$ cat src/rtl/linked_fifo_drain.sv
// linked_fifo_drain: round-robin drain scheduler for the shared-memory multi-queue FIFO.
// Latency: 2 cycles from pop to out_valid; sustains one word per cycle when out_ready is high.
// Backpressure: pops are credit-limited to 3 words (buffered + in flight); pop has no path from out_ready.
// Optional feature: define LINKED_FIFO_DRAIN_MASK_EN to add the per-queue queue_en schedule mask.
module linked_fifo_drain #(
    parameter int WIDTH      = 8,
    parameter int DEPTH      = 32,
    parameter int FIFOS      = 8,
    parameter int FIFO_LOG2  = (FIFOS > 1) ? $clog2(FIFOS) : 1,
    parameter int DEPTH_LOG2 = $clog2(DEPTH)
) (
    input  logic                 clk,
    input  logic                 rst,
`ifdef LINKED_FIFO_DRAIN_MASK_EN
    input  logic [FIFOS-1:0]     queue_en,
`endif
    input  logic                 push,
    input  logic [FIFO_LOG2-1:0] push_fifo,
    output logic                 pop,
    output logic [FIFO_LOG2-1:0] pop_fifo,
    input  logic [WIDTH-1:0]     q,
    output logic                 out_valid,
    input  logic                 out_ready,
    output logic [WIDTH-1:0]     out_data,
    output logic [FIFO_LOG2-1:0] out_fifo,
    output logic                 overflow
);

    localparam logic [DEPTH_LOG2:0] CNT_FULL = (DEPTH_LOG2 + 1)'(DEPTH);

    logic [DEPTH_LOG2:0]  cnt [FIFOS];
    logic [FIFO_LOG2-1:0] last;
    logic                 inflight;
    logic [FIFO_LOG2-1:0] inflight_fifo;
    logic [1:0]           buf_cnt;
    logic [WIDTH-1:0]     buf_dat [3];
    logic [FIFO_LOG2-1:0] buf_fifo [3];

    logic [FIFOS-1:0]     eligible;
    logic [FIFOS-1:0]     push_hit;
    logic [FIFOS-1:0]     pop_hit;
    logic                 any_eligible;
    logic [FIFO_LOG2-1:0] winner;
    logic                 credit_ok;
    logic                 capture;
    logic                 xfer;
    logic [1:0]           wr_idx;

    // Per-queue eligibility and push/pop decode for the counters.
    always_comb begin
        for (int i = 0; i < FIFOS; i++) begin
            eligible[i] = (cnt[i] != '0);
`ifdef LINKED_FIFO_DRAIN_MASK_EN
            eligible[i] = eligible[i] && queue_en[i];
`endif
            push_hit[i] = push && (push_fifo == FIFO_LOG2'(i));
            pop_hit[i]  = pop && (pop_fifo == FIFO_LOG2'(i));
        end
    end

    // Round-robin search starting just after the last granted queue.
    always_comb begin
        winner       = '0;
        any_eligible = 1'b0;
        for (int k = 1; k <= FIFOS; k++) begin
            if (!any_eligible && eligible[(int'(last) + k) % FIFOS]) begin
                any_eligible = 1'b1;
                winner       = FIFO_LOG2'((int'(last) + k) % FIFOS);
            end
        end
    end

    // Credits cover buffered words plus the word whose q arrives next cycle.
    assign credit_ok = ({1'b0, buf_cnt} + {2'b00, inflight}) < 3'd3;
    assign pop       = any_eligible && credit_ok;
    assign pop_fifo  = pop ? winner : '0;

    assign capture   = inflight;
    assign out_valid = (buf_cnt != 2'd0);
    assign xfer      = out_valid && out_ready;
    assign out_data  = buf_dat[0];
    assign out_fifo  = buf_fifo[0];
    // A same-cycle transfer shifts the buffer down, so the tail slot moves with it.
    assign wr_idx    = xfer ? (buf_cnt - 2'd1) : buf_cnt;

    // Occupancy counters; a full queue saturates and raises the sticky overflow flag.
    always_ff @(posedge clk or negedge rst) begin
        if (!rst) begin
            for (int i = 0; i < FIFOS; i++) begin
                cnt[i] <= '0;
            end
            overflow <= 1'b0;
        end else begin
            for (int i = 0; i < FIFOS; i++) begin
                if (push_hit[i] && !pop_hit[i]) begin
                    if (cnt[i] != CNT_FULL) begin
                        cnt[i] <= cnt[i] + 1'b1;
                    end
                end else if (pop_hit[i] && !push_hit[i]) begin
                    cnt[i] <= cnt[i] - 1'b1;
                end
            end
            if (push && (cnt[push_fifo] == CNT_FULL)) begin
                overflow <= 1'b1;
            end
        end
    end

    // Arbiter pointer and the one-cycle in-flight pop tracker.
    always_ff @(posedge clk or negedge rst) begin
        if (!rst) begin
            last          <= '0;
            inflight      <= 1'b0;
            inflight_fifo <= '0;
        end else begin
            inflight      <= pop;
            inflight_fifo <= pop_fifo;
            if (pop) begin
                last <= winner;
            end
        end
    end

    // In-order 3-entry output buffer: head at index 0, captured words appended at the tail.
    always_ff @(posedge clk or negedge rst) begin
        if (!rst) begin
            buf_cnt <= 2'd0;
            for (int i = 0; i < 3; i++) begin
                buf_dat[i]  <= '0;
                buf_fifo[i] <= '0;
            end
        end else begin
            if (xfer) begin
                buf_dat[0]  <= buf_dat[1];
                buf_dat[1]  <= buf_dat[2];
                buf_fifo[0] <= buf_fifo[1];
                buf_fifo[1] <= buf_fifo[2];
            end
            if (capture) begin
                buf_dat[wr_idx]  <= q;
                buf_fifo[wr_idx] <= inflight_fifo;
            end
            if (capture && !xfer) begin
                buf_cnt <= buf_cnt + 2'd1;
            end else if (xfer && !capture) begin
                buf_cnt <= buf_cnt - 2'd1;
            end
        end
    end

endmodule
$ cat config.mk
export PLATFORM = asap7
export DESIGN_NAME = linked_fifo_drain
export DESIGN_NICKNAME = d
export VERILOG_FILES = /design/src/rtl/linked_fifo_drain.sv
export SDC_FILE = /design/constraint.sdc
export NUM_CORES = 1
export LEC_CHECK = 0
export BUFFER_PORTS_ARGS = -buffer_cell BUFx2_ASAP7_75t_R
export CORE_MARGIN = 0.75
export CORE_UTILIZATION = 63
export CORNER = BC
export CTS_CLUSTER_DIAMETER = 8
export DETAILED_ROUTE_END_ITERATION = 8
export PLACE_DENSITY = 0.84
export SYNTH_ARGS = -nofsm -noshare
export SYNTH_HDL_FRONTEND = slang
export SYNTH_SLANG_ARGS = --single-unit
$ cat constraint.sdc
# times in ps, capacitances in fF
create_clock -name clk -period 1160 [get_ports clk]
set_clock_uncertainty 5 [all_clocks]
set_input_delay 232 -clock clk [delete_from_list [all_inputs] [get_ports clk]]
set_output_delay 232 -clock clk [all_outputs]
set_load 1 [all_outputs]
==> key figures <==
Timing
  • Slew margin rel.: 46.9%
  • Slew of the pin with the lowest slew margin: 170 ps
  • Fmax: 1.48 GHz
  • Final TNS setup: 0 ps
  • Final period util: 58.2%
  • Final setup violation count: 0
  • RSZ-0062 raised after global routing: no
  • Max-slew violations: 0
  • Tmin final: 675 ps
  • Final Hold Fails: 0

Worst setup path
  • CP arrival: 438 ps
  • CP required: 923 ps
  • Largest stage delay on the critical path: 83 ps
  • Startpoint Class: flop
  • Reg-to-reg slack, setup: 569 ps
  • CP Cell Sequence: INVx1 > AND2x2 > AO32x1 > OR4x1 > OR5x1 > OA211x2 > AOI211x1 > BUFx2
  • Crit Path Max Fanout: 17
  • Crit end category: output pin
  • Setup Crit Path Kind: reg2out
  • CP max stage cell: DFFASRHQNx1

Final layout
  • Area grow syn2layout: 7.80%
  • Ant. Diodes: 0
  • Final design utilization: 69.7%
  • Nets: 828
  • Share of layout cells above drive strength 1: 24.9%
  • Commonest non-fill, non-tap cells in the layout: DFFASRHQNx1, TIEHIx1, INVx1

Run status
  • Outcome: completed

Hold path
  • Hold Path Class: reg2reg

Floorplan
  • I/O pin total: 32
  • Row count: 45
  • Die area: 194 µm²
  • Die height: 13.9 µm
  • Die W: 13.9 µm
  • Core ar.: 150 µm²
  • Initial Util: 64.7%

Global route
  • GRT Residual Overflow: 0
  • Largest net degree at the start of global routing: 71
  • Vias in the first global route: 6,426
  • Total GRT Usage: 11.3%
  • Global-route wire length before repair: 2.92 mm

Routing
  • Routed wire per std cell: 1.96 µm
  • DRT M2 WL: 607 µm
  • Pre-antenna DRT Iters: 4
  • Final wirelength: 1.77 mm
  • DR WL M3: 933 µm
  • Via count: 6,996
  • DRC viols: 0
  • Routed Antenna Nets: 0
  • Vias per cell: 7.77
  • Routed M4 length: 168 µm
  • Initial DRC count: 188

Placement
  • DP Wirelength: 1.29 mm
  • PortBufs: 31
  • GP Congestion: 0.665

Synthesis
  • Async SR Flop Fraction: 100%
  • Share of the synthesized area in the top cell type: 35.5%
  • Synth area leader: DFFASRHQNx1
  • Top_reg_cell synth: DFFASRHQNx1
  • Synthesis Warnings: 1
  • #FFs+latches synth: 91
  • Top cells by area, synth: DFFASRHQNx1, AO21x1, XNOR2x2
  • Avg Cell Area, Syn: 0.136 µm²
  • Synth Instances: 713
  • Synthesized cell area: 97.2 µm²
  • Register area share after synthesis: 35.5%
  • Distinct cells, synth: 40

Flow run
  • Max-cap violations: 0

Clock tree
  • Post_cts resized: 0
  • Htree depth: 3
  • Bufs on Longest Clock Path: 2
  • Total CTS buffers: 9
  • Root buf cell: BUFx4
  • # hold bufs at CTS: 0
  • CTS sink count: 91
  • Insertion delay of the later-clocked pin in the worst-skew pair: 50 ps
  • Worst-path clk slew: 23 ps
  • Setup Fix Bufs, Post-CTS: 0
  • CTS tree: done

Power and ir drop
  • Max VDD drop: 2350 µV
  • Leak: 55.1 nW
  • Cell Pwr Density: 8920 mW/mm²
==> metrics by stage <==
step	worst slack (ps)	cells	hold slack, ps	area [µm²]	total power [W]
floorplan	617	803	37.3	101	0.000809
global placement	558	884	39.7	103	0.000849
detailed placement	549	884	39.5	103	0.000861
CTS	494	900	39.8	105	0.000931
global route	479	900	41.3	105	0.000964
finish	485	900	40.6	105	0.000934
==> critical path, delay by kind of cell, from the launching register on <==
kind | cells | cell delay, ps
buffers and inverters | 2 | 89
AOI/OAI and AO/OA | 3 | 102
DFF | 1 | 83
and+or+nand+nor | 3 | 109
==> Yosys cell counts, types with 4 or more instances <==
| cell | count |
|---|---|
| OAI21x1 | 12 |
| OR4x1 | 20 |
| INVx1 | 75 |
| NOR2x1 | 23 |
| AND2x2 | 42 |
| BUFx2 | 33 |
| XNOR2x2 | 37 |
| XNOR2x1 | 5 |
| AOI211x1 | 27 |
| OR3x1 | 36 |
| DFFASRHQNx1 | 91 |
| OR5x1 | 4 |
| XOR2x2 | 9 |
| OA211x2 | 13 |
| AO32x1 | 12 |
| BUFx6f | 5 |
| AOI21x1 | 7 |
| FAx1 | 8 |
| AOI22x1 | 5 |
| AO21x1 | 68 |
| OR2x2 | 7 |
| NAND3x1 | 4 |
| NAND2x1 | 45 |
| OA21x2 | 29 |
| AND3x1 | 48 |
| AND4x1 | 14 |
| AND5x1 | 7 |
==> kinds of logic (layout without fill, tap and decap cells) <==
logic type | count (synthesis) | count (layout) | synth area share [%]
xor gates and xnor gates | 51 | 51 | 8.49
DFF | 91 | 91 | 35.5
AOI/OAI and AO/OA | 183 | 183 | 21.7
adders and majority gates | 8 | 8 | 1.68
and+or+nand+nor | 260 | 260 | 25.5
other | 1 | 91 | 0.0450
buffers and inverters | 119 | 126 | 7.10
==> flip-flops by register name (all words and copies together) (netlist names) <==
signal         cells
overflow           1
out_fifo           3
cnt               48
buf_cnt            2
inflight_fifo      3
last               3
buf_fifo           6
out_data           8
buf_dat           16
capture            1
==> per-layer routing <==
metal  share of wire, %  vias up  GRT usage [%]
M1                    -     2559              -
M5                  3.1        2           3.30
M7                    0        -              0
M4                  9.5       61           1.92
M2                   34     3847           25.3
M6                 0.11        0              0
M3                   53      527           24.4
==> final timing paths <==
path	start	end	cells after the start
worst max-delay path	last[0]	pop_fifo[0]	8
min in group asynchronous	rst	buf_dat[10]	1
worst min register to register	cnt[22]	cnt[22]	1
max in group asynchronous	rst	cnt[8]	2
worst min-delay path	cnt[22]	cnt[22]	1
worst max register to register	last[0]	cnt[46]	16
==> where the power goes <==
group          leakage (nW)  switching [W]  internal, W
combinational          43.1       0.000296     0.000281
sequential             10.8      0.0000794     0.000207
clock                  1.26      0.0000468    0.0000239
==> final cells by class <==
class	instances	area (µm²)
multi-input cells	502	55.8
fillers	729	45.5
flip-flops and latches	91	34.5
tie cells	91	3.98
inverters	78	3.50
well taps	90	2.62
repair buffers	32	2.35
clock inverters	7	1.15
clock buffers	9	0.919
Power figures use the tool's default switching activity.
